File: config.mk
export PLATFORM = ihp-sg13g2
export DESIGN_NAME = fetch_unit
export DESIGN_NICKNAME = d
export VERILOG_FILES = /design/src/rtl/typedefs_pkg.sv /design/src/rtl/fetch_unit.sv
export SDC_FILE = /design/constraint.sdc
export NUM_CORES = 1
export LEC_CHECK = 0
export ABC_AREA = 1
export BUFFER_PORTS_ARGS = -buffer_cell sg13g2_buf_2
export CORE_MARGIN = 20
export CORE_UTILIZATION = 30
export CTS_CLUSTER_SIZE = 6
export DETAILED_ROUTE_END_ITERATION = 16
export RECOVER_POWER = 50
export SETUP_SLACK_MARGIN = 0.3
export SYNTH_ARGS = -nofsm -noshare
export SYNTH_HDL_FRONTEND = slang
export SYNTH_SLANG_ARGS = --single-unit
File: constraint.sdc
create_clock -name clk -period 5.3 [get_ports clk]
set_input_delay 0.795 -clock clk [delete_from_list [all_inputs] [get_ports clk]]
set_output_delay 0.795 -clock clk [all_outputs]
set_load 0.005 [all_outputs]
File: src/rtl/typedefs_pkg.sv
// rtl/typedefs_pkg.sv - shared types and constants for the instruction-fetch front end
package typedefs_pkg;

    typedef enum logic [1:0] {
        IDLE = 2'd0,
        REQ  = 2'd1,
        WAIT = 2'd2,
        HOLD = 2'd3
    } fetch_state_t;

    // ADDI x0,x0,0: what decode sees before the first fetch lands
    localparam logic [31:0] NOP_INSTR = 32'h0000_0013;

    localparam logic [6:0] OP     = 7'b0110011;
    localparam logic [6:0] OP_IMM = 7'b0010011;
    localparam logic [6:0] LOAD   = 7'b0000011;
    localparam logic [6:0] STORE  = 7'b0100011;
    localparam logic [6:0] BRANCH = 7'b1100011;
    localparam logic [6:0] JAL    = 7'b1101111;
    localparam logic [6:0] JALR   = 7'b1100111;
    localparam logic [6:0] LUI    = 7'b0110111;
    localparam logic [6:0] AUIPC  = 7'b0010111;

endpackage

File: src/rtl/fetch_unit.sv
// rtl/fetch_unit.sv - PC register, single-outstanding imem fetch FSM and decode field slicing
module fetch_unit
    import typedefs_pkg::*;
#(
    parameter int                    WIDTH      = 32,
    parameter int                    ADDR_WIDTH = 32,
    parameter logic [ADDR_WIDTH-1:0] RESET_PC   = '0
) (
    input  logic                  clk,
    input  logic                  rst_n,
    output logic                  imem_req,
    output logic [ADDR_WIDTH-1:0] imem_addr,
    input  logic                  imem_gnt,
    input  logic                  imem_rvalid,
    input  logic [WIDTH-1:0]      imem_rdata,
    input  logic                  redirect_valid,
    input  logic [ADDR_WIDTH-1:0] redirect_pc,
    output logic                  instr_valid,
    input  logic                  instr_ready,
    output logic [WIDTH-1:0]      instr,
    output logic [ADDR_WIDTH-1:0] instr_pc,
    output logic [6:0]            opcode,
    output logic [2:0]            funct3,
    output logic [6:0]            funct7,
    output logic [4:0]            rd,
    output logic [4:0]            rs1,
    output logic [4:0]            rs2
);

    fetch_state_t          state_q, state_d;
    logic [ADDR_WIDTH-1:0] pc_q, pc_d;
    logic                  drop_q, drop_d;
    logic [WIDTH-1:0]      instr_q, instr_d;
    logic [ADDR_WIDTH-1:0] instr_pc_q, instr_pc_d;
    logic [ADDR_WIDTH-1:0] redirect_target;

    assign redirect_target = {redirect_pc[ADDR_WIDTH-1:2], 2'b00};

    always_comb begin
        state_d    = state_q;
        pc_d       = pc_q;
        drop_d     = drop_q;
        instr_d    = instr_q;
        instr_pc_d = instr_pc_q;

        if (redirect_valid) begin
            pc_d = redirect_target;
        end

        case (state_q)
            IDLE: begin
                state_d = REQ;
            end
            REQ: begin
                // A grant that coincides with a redirect still produces a
                // response from memory, so it must be swallowed in WAIT.
                if (imem_gnt) begin
                    state_d = WAIT;
                    drop_d  = redirect_valid;
                end
            end
            WAIT: begin
                if (imem_rvalid) begin
                    if (redirect_valid || drop_q) begin
                        drop_d  = 1'b0;
                        state_d = REQ;
                    end else begin
                        instr_d    = imem_rdata;
                        instr_pc_d = pc_q;
                        pc_d       = pc_q + ADDR_WIDTH'(4);
                        state_d    = HOLD;
                    end
                end else if (redirect_valid) begin
                    drop_d = 1'b1;
                end
            end
            HOLD: begin
                if (redirect_valid || instr_ready) begin
                    state_d = REQ;
                end
            end
            default: begin
                state_d = IDLE;
            end
        endcase
    end

    always_ff @(posedge clk or negedge rst_n) begin
        if (!rst_n) begin
            state_q    <= IDLE;
            pc_q       <= RESET_PC;
            drop_q     <= 1'b0;
            instr_q    <= WIDTH'(NOP_INSTR);
            instr_pc_q <= RESET_PC;
        end else begin
            state_q    <= state_d;
            pc_q       <= pc_d;
            drop_q     <= drop_d;
            instr_q    <= instr_d;
            instr_pc_q <= instr_pc_d;
        end
    end

    assign imem_req    = (state_q == REQ);
    assign imem_addr   = pc_q;
    assign instr_valid = (state_q == HOLD);
    assign instr       = instr_q;
    assign instr_pc    = instr_pc_q;

    assign opcode = instr_q[6:0];
    assign rd     = instr_q[11:7];
    assign funct3 = instr_q[14:12];
    assign rs1    = instr_q[19:15];
    assign rs2    = instr_q[24:20];
    assign funct7 = instr_q[31:25];

endmodule

==> Yosys cells after proc, flatten, opt, wreduce, memory -nomap -nowiden <==
Index checks and enable logic that the tools add are counted.
{ "op_classes": {"add_sub_neg": 1, "eq_ne": 8, "n_mux": 14, "bitwise_logic": 1, "n_reduce_logical": 7} }
{ "op_table": {"columns": ["cell", "count"], "rows": [
  ["two-way mux 32 bit", 4],
  ["adder 32 x 3 -> 32 bit, second input constant", 1],
  ["two-way mux 2 bit", 4],
  ["one-hot mux 2 bit (4 select lines)", 1],
  ["!= test 3 bit, second input constant", 2],
  ["AND reduction 3 bit", 2],
  ["== test 2 bit, second input constant", 2],
  ["two-way mux 1 bit", 4],
  ["!= test 2 x 1 -> 1 bit, second input constant", 2],
  ["AND reduction 4 bit", 1],
  ["== test 2 x 1 -> 1 bit, second input constant", 1],
  ["logical NOT 2 bit", 1],
  ["logical OR 1 bit", 2],
  ["!= test 2 bit, second input constant", 1],
  ["one-hot mux 1 bit (2 select lines)", 1],
  ["nonzero test 2 bit", 1],
  ["NOT 1 bit", 1]
]} }
{ "word_totals": {"reg_bits": 99, "in_bits": 70, "out_inout_bits": 130, "word_cells": 36} }

==> Depth between registers and ports, before layout <==
Gate-level depths: netlist of run 1.
{ "depth": {"ltp_word": 4, "depth_mapped": 16} }

==> Worst setup path after synthesis of run 1 <==
Ideal clock, no wire load.
{ "synth_path": {"path_kind": "reg-to-reg", "from": "register pc_q[2] (netlist: imem_addr[2])", "to": "register pc_q[28] (netlist: imem_addr[28])", "t_arrival_ns": 1.966, "path_slack_ns": 3.209, "stages_incl_launch_ff": 15, "period_less_slack_ns": 2.091, "path_cell_list": "dfrbpq_1 nand3_1 nor3_2 nand4_1 nor3_2 nand4_1 nor3_2 nand4_1 nor3_2 nand4_1 nor3_2 nand2_1 xnor2_1 nand2_1 nand3_1"} }
{ "synth_between": {"elab_chain_cells": 4} }
{ "synth_rtl": {"columns": ["item", "line_no", "source"], "rows": [
  ["start, declared", "fetch_unit.sv:31", "logic [ADDR_WIDTH-1:0] pc_q, pc_d;"],
  ["start signal, assigned", "fetch_unit.sv:97", "pc_q <= pc_d;"],
  ["adder 32 x 3 -> 32 bit", "fetch_unit.sv:70", "pc_d = pc_q + ADDR_WIDTH'(4);"],
  ["two-way mux 32 bit", "fetch_unit.sv:64", "if (redirect_valid || drop_q) begin"],
  ["two-way mux 32 bit", "fetch_unit.sv:63", "if (imem_rvalid) begin"],
  ["two-way mux 32 bit", "fetch_unit.sv:50", "case (state_q)"]
]} }
No other way between the ends.
A chain may end at the register's enable or synchronous reset.

==> Worst setup path in the final report of run 1 <==
{ "layout_path": {"from": "register pc_q[2] (netlist: imem_addr[2])", "to": "register pc_q[31] (netlist: imem_addr[31])"} }
Same word-level chain as after synthesis.

==> flow_summary.json, run 1 <==
{
  "outcome": "complete, but fails checks",
  "violations": "max-fanout violations",
  "whs_ns": 0.284,
  "syn_avg_cell_area_um2": 17.4,
  "grt_pass1_wl_um": 29800,
  "ys_seq_elements": 99,
  "clkTransAtPathRegs_ns": 0.03,
  "grt_max_degree": 17,
  "yosysMostFrequentCell": "dfrbpq_1",
  "preCtsSetupSlack_ns": 2.50,
  "fin_crit_ns": 2.77,
  "antenna_found_initial": 0,
  "cts-resized-gates": 0,
  "hpwl_um": 16300,
  "synth_flop_cell": "dfrbpq_1",
  "htreeDepth": 4,
  "crit_cells": 16,
  "drive_gt1_share_pct": 17.2,
  "syn_to_final_growth_pct": 27.6,
  "hold_class": "reg -> reg",
  "setup_ws_ns": 2.53,
  "utilization_pct": 39.4,
  "track_usage_pct": 6.37,
  "numCtsBuffers": 17,
  "num_vias": 3817,
  "synth_common_cells": "99 x dfrbpq_1, 75 x nand2_1, 47 x buf_1",
  "crit_path_cell_trace": "nand2_1 -> nor3_1 -> nand4_1 -> nor3_1 -> nand4_1 -> nor3_2 -> nand4_1 -> nor3_2 -> nand3_1 -> nor3_1 -> nand3_1 -> nor3_2 -> nand2_1 -> nand2_1 -> nand3_1 -> nand2_1",
  "io_buffers": 197,
  "drt-initial-drc-count": 123,
  "drc_errors": 0,
  "antennaDiodeCount": 0,
  "maxSlewHeadroom_pct": 86.6,
  "ys_warn_count": 1,
  "initial_utilization_pct": 30.8,
  "crit_slowest_cell": "nand4_1",
  "ctsHoldBuffers": 0,
  "min_delay_path_depth": 2,
  "wire_per_inst_um": 28.9,
  "core_area_mm2": 0.0271,
  "firstDrtPassIters": 4,
  "dp_cells": 668,
  "maxSlewViolCount": 0,
  "final_nets": 757,
  "crit_family": "simple AND/OR/NAND/NOR gates",
  "yosys-top-cells-area": "dfrbpq_1 58%, mux2_1 7.6%, nand2_1 6.5%",
  "path_max_fanout": 6,
  "power.total_mw": 2.73,
  "crit_required_ns": 5.49,
  "num_rows": 43,
  "gr-total-overflow": 0,
  "maxCapViolCount": 0,
  "placed_area_mm2": 0.0100,
  "vias_per_cell": 5.47,
  "fillCellCount": 1737,
  "endpoint_kind": "flop",
  "vdd_drop_max_uv": 4700,
  "fp.dieW_um": 207,
  "reg2reg_depth": 16,
  "clk_latency_ns": 0.31,
  "path_buf_inv": 0,
  "syn_area_mm2": 0.00835,
  "yosysTopAreaCell": "dfrbpq_1",
  "setup.worst_path.class": "reg -> reg",
  "seq_area_frac_synth_pct": 58.1,
  "fin_crit_sh_pct": 52.3,
  "cts_setup_buffers": 0,
  "critPathLaunchType": "flop",
  "clockBufferDepth": 2,
  "clkSinkCount": 99,
  "tightest_slew_ns": 0.336,
  "gp_congestion": 0.559,
  "crit_top_cell": "nand2_1",
  "setup_viol": 0,
  "dieHeight_um": 207,
  "die-area_mm2": 0.0428,
  "taps": 0,
  "yosysTopAreaCellShare_pct": 58.1,
  "p_leak_nw": 1080,
  "critPathMaxStageDelay_ns": 0.26,
  "setup_tns_ns": 0,
  "rsz0062_at_grt": "false",
  "synthCells": 479,
  "pin_count": 200,
  "ys_types": 20,
  "hold_violations": 0,
  "wl_um": 20200,
  "cp.arrival_ns": 2.96,
  "clock-skew-final_ns": 0.0155,
  "syn_nets": 549,
  "max_freq_mhz": 361,
  "root_buffer": "buf_8",
  "final_antenna_net_count": 0,
  "grt_pass1_vias": 4053,
  "final_cell_area_mm2": 0.0107,
  "instances_no_fill": 698,
  "drv_fanout": 1,
  "cts_tree": "done",
  "power_density_mw_per_mm2": 256
}
worst paths after layout:
kind	endpoint	startpoint	slack (ns)
min reg2reg	imem_addr[1]	imem_addr[1]	0.28
max reg2reg	imem_addr[31]	imem_addr[2]	2.53
max	imem_addr[31]	imem_addr[2]	2.53
min in group asynchronous	imem_addr[0]	rst_n	0.79
min	imem_addr[1]	imem_addr[1]	0.28
max in group asynchronous	instr[26]	rst_n	3.49
sequential cells by signal, indices dropped and copies added, names as in the netlist:
signal and count:
imem_addr 32, state_q 2, drop_q 1, instr_pc 32, instr 32
power by group:
part	internal (mW)	switching [mW]
Sequential	1.39	0.111
Combinational	0.277	0.266
Clock	0.460	0.233
tightest hold or removal path: stages, from the launching register on:
cell	delay, ns
dfrbpq_1	0.18
inv_1	0.04
nor2_1	0.03
cells by family after synthesis:
family / Yosys count / share of synthesized area [%]
simple gates: 200 / 20.3
flops: 99 / 58.1
buf+inv: 92 / 7.78
compound gates: 49 / 5.56
mux: 35 / 7.61
xor+xnor: 4 / 0.696
layer usage:
layer   up-vias  wire length [um]  GRT usage (%)
Metal2     1719             10100           14.6
Metal4        4                93              0
Metal5        -                12              0
Metal3       30              9960           11.2
Metal1     2064                 -              -
placed cells by master (no fill, tap or decap):
cell type and count:
buf_1 145, dfrbpq_1 99, buf_2 95, nand2_1 75, inv_1 54, nor2_1 44
nand3_1 44, mux2_1 35, a21oi_1 31, buf_16 16, o21ai_1 10, nor3_1 8
nor3_2 8, nand4_1 7, nand3b_1 6, a22oi_1 5, nor2b_1 4, nand2b_1 4
xnor2_1 4, a21o_1 3, buf_8 1
final cells by class:
| cell class | count | area, um^2 | share of cell area, % |
|---|---|---|---|
| clock buffers | 17 | 749 | 7.03 |
| flip-flops and latches | 99 | 4850 | 45.5 |
| multi-input cells | 288 | 2850 | 26.7 |
| repair buffers | 240 | 1910 | 18.0 |
| inverters | 41 | 223 | 2.09 |
| clock inverters | 13 | 70.8 | 0.664 |
Note: power is estimated with default switching activity, not from simulation.
==> run 2, diff against run 1 <==
--- a/config.mk
+++ b/config.mk
@@ -5,7 +5,7 @@
 export SDC_FILE = /design/constraint.sdc
 export NUM_CORES = 1
 export LEC_CHECK = 0
-export ABC_AREA = 1
+export ABC_AREA = 0
 export BUFFER_PORTS_ARGS = -buffer_cell sg13g2_buf_2
 export CORE_MARGIN = 20
 export CORE_UTILIZATION = 30
==> constraint.sdc (replaced) <==
create_clock -name clk -period 2.8 [get_ports clk]
set_input_delay 0.42 -clock clk [delete_from_list [all_inputs] [get_ports clk]]
set_output_delay 0.42 -clock clk [all_outputs]
set_load 0.005 [all_outputs]
==> run 2 against run 1 <==
- the run still ends with max-fanout violations unresolved
- die area decreased by 2.3%
- non-clock buffer count decreased by 6
- clock skew shrank 0.010 ns
- synthesized cell count decreased by 18%
- sequential power grew 81%
- register-to-register slack lost 1.5 ns
- critical path type unchanged
- largest power group unchanged
==> flow_summary.json, run 2 <==
{
  "outcome": "complete, but fails checks",
  "violations": "max-fanout violations",
  "tightest_slew_ns": 0.487,
  "wire_per_inst_um": 31.2,
  "min_delay_path_depth": 2,
  "vdd_drop_max_uv": 6110,
  "dp_cells": 575,
  "placed_area_mm2": 0.00978,
  "yosysMostFrequentCell": "dfrbpq_1",
  "crit_required_ns": 2.96,
  "maxSlewViolCount": 0,
  "yosys-top-cells-area": "dfrbpq_1 60%, mux2_1 14%, buf_1 4.0%",
  "syn_nets": 461,
  "clk_latency_ns": 0.30,
  "path_max_fanout": 8,
  "synth_compound_area_share_pct": 4.63,
  "syn_avg_cell_area_um2": 20.8,
  "yosysTopAreaCell": "dfrbpq_1",
  "setup_tns_ns": 0,
  "initial_utilization_pct": 31.1,
  "gr-total-overflow": 0,
  "utilization_pct": 40.1,
  "yosys.area_share.simple_pct": 11.7,
  "num_rows": 42,
  "ys_seq_elements": 99,
  "gp_congestion": 0.581,
  "ff_latch_area_mm2": 0.00485,
  "antennaDiodeCount": 0,
  "most-common-layout-cells": "117 x buf_2, 117 x buf_1, 99 x dfrbpq_1",
  "clkSinkCount": 99,
  "final_cell_area_mm2": 0.0105,
  "syn_to_final_growth_pct": 28.8,
  "p_leak_nw": 1040,
  "clkTransAtPathRegs_ns": 0.03,
  "worst_r2r_startpoint": "imem_addr[4]",
  "ys_types": 30,
  "fp.dieW_um": 204,
  "rsz0062_at_grt": "false",
  "clock-skew-final_ns": 0.00522,
  "firstDrtPassIters": 4,
  "hold_violations": 0,
  "endpoint_kind": "flop",
  "io_buffers": 197,
  "maxSlewHeadroom_pct": 80.6,
  "maxCapViolCount": 0,
  "fillCellCount": 1620,
  "htreeDepth": 4,
  "hpwl_um": 15400,
  "drc_errors": 0,
  "synth_comb_area_leader": "multiplexers",
  "taps": 0,
  "power.total_mw": 4.85,
  "synth_flop_cell": "dfrbpq_1",
  "synth_xor_area_share_pct": 4.47,
  "dieHeight_um": 204,
  "max_freq_mhz": 569,
  "cts_setup_buffers": 0,
  "pin_count": 200,
  "power_density_mw_per_mm2": 464,
  "track_usage_pct": 6.03,
  "multi_input_area_mm2": 0.00283,
  "setup.worst_path.class": "reg -> reg",
  "critPathLaunchType": "flop",
  "clockBufferDepth": 2,
  "synthCells": 391,
  "grt_pass1_wl_um": 28000,
  "vias_per_cell": 5.60,
  "synth_common_cells": "99 x dfrbpq_1, 62 x mux2_1, 45 x buf_1",
  "min-delay-start": "imem_rdata[4]",
  "wl_um": 18900,
  "seq_area_frac_synth_pct": 59.8,
  "cts_tree": "done",
  "yosysTopAreaCellShare_pct": 59.8,
  "reg2reg_depth": 6,
  "synth_mux_area_share_pct": 14.1,
  "fin_crit_ns": 1.76,
  "cp-startpoint": "imem_addr[4]",
  "instances_no_fill": 605,
  "num_vias": 3388,
  "ys_warn_count": 1,
  "core_area_mm2": 0.0261,
  "fin_crit_sh_pct": 62.7,
  "drt-initial-drc-count": 115,
  "grt_max_degree": 17,
  "root_buffer": "buf_8",
  "numCtsBuffers": 17,
  "final_antenna_net_count": 0,
  "final_nets": 664,
  "drive_gt1_share_pct": 22.5,
  "hold_class": "in -> reg",
  "cp.arrival_ns": 1.92,
  "ctsHoldBuffers": 0,
  "die-area_mm2": 0.0418,
  "drv_fanout": 1,
  "syn_area_mm2": 0.00812,
  "cts-resized-gates": 0,
  "setup_viol": 0,
  "grt_pass1_vias": 3689,
  "antenna_found_initial": 0
}
## run 2: metal layers
metal	vias up	routed length, um	track usage [%]	part of all wire, %
Metal4	0	147	0	0.78
Metal2	1544	9930	14.7	53
Metal1	1816	-	-	-
Metal5	-	0	0	0
Metal3	28	8810	9.91	47
## run 2: path summary, 6_finish.rpt
kind	to	slack, ns
max in group asynchronous	instr_pc[29]	1.51
hold reg to reg	imem_addr[1]	0.29
setup reg to reg	imem_addr[21]	1.04
hold / removal	instr[4]	0.26
min in group asynchronous	imem_addr[20]	0.47
setup / recovery	imem_addr[21]	1.04
## run 2: cells by family after synthesis
logic type	after synthesis
mux	63
flops	99
compound gates	39
buf+inv	58
simple gates	107
xor+xnor	25
## run 2: through the flow
step	hold WS (ns)	setup slack [ns]
finish	0.255	1.04
floorplan	0.275	1.33
global route	0.234	0.874
global placement	0.283	0.803
CTS	0.236	1.01
detailed placement	0.285	0.783
## run 2: worst max-delay path, cell delays in order, from the launching register on
cell and delay, ns:
dfrbpq_1 0.26, nand4_1 0.28, nor4_2 0.44, buf_1 0.25, nand4_1 0.16, xor2_1 0.13
o21ai_1 0.10
## run 2: final cells by class
type	count	area share, %
flip-flops and latches	99	46.4
multi-input cells	234	27.1
repair buffers	234	18.3
clock buffers	17	7.17
clock inverters	13	0.677
inverters	8	0.417
## run 2: power breakdown
part / internal (mW) / switching [mW]
clock network: 0.869 / 0.433
registers: 2.52 / 0.193
logic: 0.481 / 0.354
total: 3.87 / 0.980
==> run 3, diff against run 2 <==
--- a/config.mk
+++ b/config.mk
@@ -5,7 +5,7 @@
 export SDC_FILE = /design/constraint.sdc
 export NUM_CORES = 1
 export LEC_CHECK = 0
-export ABC_AREA = 0
+export ABC_AREA = 1
 export BUFFER_PORTS_ARGS = -buffer_cell sg13g2_buf_2
 export CORE_MARGIN = 20
 export CORE_UTILIZATION = 30
==> constraint.sdc (replaced) <==
create_clock -name clk -period 1.4 [get_ports clk]
set_input_delay 0.21 -clock clk [delete_from_list [all_inputs] [get_ports clk]]
set_output_delay 0.21 -clock clk [all_outputs]
set_load 0.005 [all_outputs]
==> run 3 against run 2 <==
- the run ends with max-fanout violations, negative setup slack unresolved
- critical path depth is 10 higher
- cell area grew 27%
- total power up 130%
- sequential share of layout area is 9.8 points lower
- global-route usage increased by 0.83 points
- hold slack worse by 0.20 ns
- combinational power grew to 3.4 times the previous value
- core utilization is 8.9 points higher
- critical path type unchanged
- largest cell class unchanged
==> flow_summary.json, run 3 (synthesis gave the netlist of run 1 again) <==
{
  "tightest_slew_ns": 0.246,
  "grt_max_degree": 17,
  "firstDrtPassIters": 4,
  "setup.worst_path.class": "reg -> reg",
  "num_vias": 4322,
  "wl_um": 22800,
  "dp_cells": 730,
  "hold_violations": 0,
  "final_antenna_net_count": 0,
  "clk_latency_ns": 0.31,
  "grt_pass1_wl_um": 32200,
  "violations": "max-fanout violations, negative setup slack",
  "vdd_drop_max_uv": 8430,
  "drive_gt1_share_pct": 36.6,
  "drt-initial-drc-count": 192,
  "pwr-share-seq_pct": 50.8,
  "gp_congestion": 0.551,
  "metal2_usage_pct": 16.6,
  "cp.arrival_ns": 2.43,
  "final_common_cell": "buf_1",
  "syn_to_final_growth_pct": 59.0,
  "numCtsBuffers": 17,
  "wire_per_inst_um": 27.9,
  "fp.dieW_um": 207,
  "rsz0062_at_grt": "true",
  "multi_input_area_mm2": 0.00316,
  "clkTransAtPathRegs_ns": 0.03,
  "maxSlewHeadroom_pct": 90.2,
  "pwr-share-clk_pct": 23.5,
  "die-area_mm2": 0.0428,
  "clockBufferDepth": 2,
  "setup_viol": 18,
  "fin_crit_ns": 2.26,
  "fillCellCount": 1548,
  "p_sw_share_pct": 23.0,
  "r2r_slack_ns": -0.86,
  "comb_power_share_pct": 25.7,
  "preCtsSetupSlack_ns": -0.706,
  "initial_utilization_pct": 30.8,
  "max_freq_mhz": 442,
  "gr-total-overflow": 0,
  "clkSinkCount": 99,
  "clock-skew-final_ns": 0.0198,
  "endpoint_kind": "flop",
  "power_density_mw_per_mm2": 845,
  "pin_count": 200,
  "num_rows": 43,
  "grtUsagemetal4_pct": 0.0525,
  "dieHeight_um": 207,
  "final_nets": 877,
  "maxSlewViolCount": 0,
  "root_buffer": "buf_8",
  "htreeDepth": 4,
  "cts_tree": "done",
  "p_leak_nw": 984,
  "drv_fanout": 1,
  "critPathLaunchType": "flop",
  "setup_tns_ns": -10.05,
  "busiest_layer": "Metal2",
  "fin_crit_sh_pct": 161,
  "path_max_fanout": 2,
  "instances_no_fill": 818,
  "io_buffers": 197,
  "antenna_found_initial": 0,
  "vias_per_cell": 5.28,
  "grtUsagemetal3_pct": 11.4,
  "grt_pass1_vias": 4560,
  "maxCapViolCount": 0,
  "antennaDiodeCount": 0,
  "internal-power_mw": 8.64,
  "taps": 0,
  "drc_errors": 0,
  "hpwl_um": 17200,
  "p_sw_mw": 2.58,
  "setup_ws_ns": -0.860,
  "track_usage_pct": 6.86,
  "most-common-layout-cells": "163 x buf_1, 151 x buf_2, 95 x dfrbpq_1",
  "crit_required_ns": 1.57,
  "hold_class": "in -> reg",
  "outcome": "complete, but fails checks",
  "core_area_mm2": 0.0271,
  "ff_latch_area_mm2": 0.00486
}
-- run 3: layout make-up --
type	instances	area share (%)
Clock inverter	13	0.533
Clock buffer	17	5.64
Sequential cell	99	36.6
Timing Repair Buffer	360	31.6
Multi-Input combinational cell	288	23.8
Inverter	41	1.82
-- run 3: power groups by stage --
stage / logic (mW) / registers, mW / clock network, mW
final: 2.88 / 5.70 / 2.64
after global routing: 3.16 / 5.79 / 2.78
after CTS: 2.76 / 5.68 / 2.68
after detailed placement: 2.47 / 5.70 / 0
after global placement: 2.47 / 5.67 / 0
after floorplan: 1.05 / 5.65 / 0
-- run 3: critical path, cell delays in order (launching register included) --
cell      delay (ns)
dfrbpq_2        0.20
buf_8           0.07
nand3_1         0.11
nor3_2          0.10
nand4_1         0.17
nor3_2          0.13
nand4_1         0.14
buf_2           0.11
nor3_2          0.10
nand4_1         0.18
nor3_2          0.13
nand4_1         0.18
nor3_2          0.15
nand3_1         0.16
nand2b_1        0.07
nand3_1         0.08
nand3_1         0.04
-- run 3: final timing paths --
check,startpoint,end,cells past startpoint
max in group asynchronous,rst_n,instr[17],3
setup / recovery,imem_addr[4],imem_addr[30],16
setup reg to reg,imem_addr[4],imem_addr[30],16
hold reg to reg,instr_pc[24],instr_pc[24],2
hold / removal,imem_rdata[1],instr[1],2
min in group asynchronous,rst_n,instr_pc[26],2
-- run 3: through the flow --
stage | utilization [%] | power [mW] | cell area (um^2) | hold slack (ns)
6_report | 49.0 | 11.2 | 13300 | 0.0520
5_1_grt | 49.0 | 11.7 | 13300 | 0.0459
4_1_cts | 46.0 | 11.1 | 12500 | 0.0220
3_5_place_dp | 39.1 | 8.16 | 10600 | 0.283
3_3_place_gp | 39.1 | 8.14 | 10600 | 0.279
2_1_floorplan | - | 6.70 | 8440 | 0.267
-- run 3: metal layers --
layer,wire length (um),share of wire [%]
Metal3,10300,45
Metal5,0,0
Metal4,423,1.9
Metal2,12100,53
-- run 3: repair_timing --
action | in CTS | in global routing
hold endpoints to repair | 0 | 1
hold buffers | 0 | 1
pin swaps | 9 | 23
setup endpoints to repair | 94 | 91
gates resized for setup | 95 | 89
setup buffers | 34 | 23
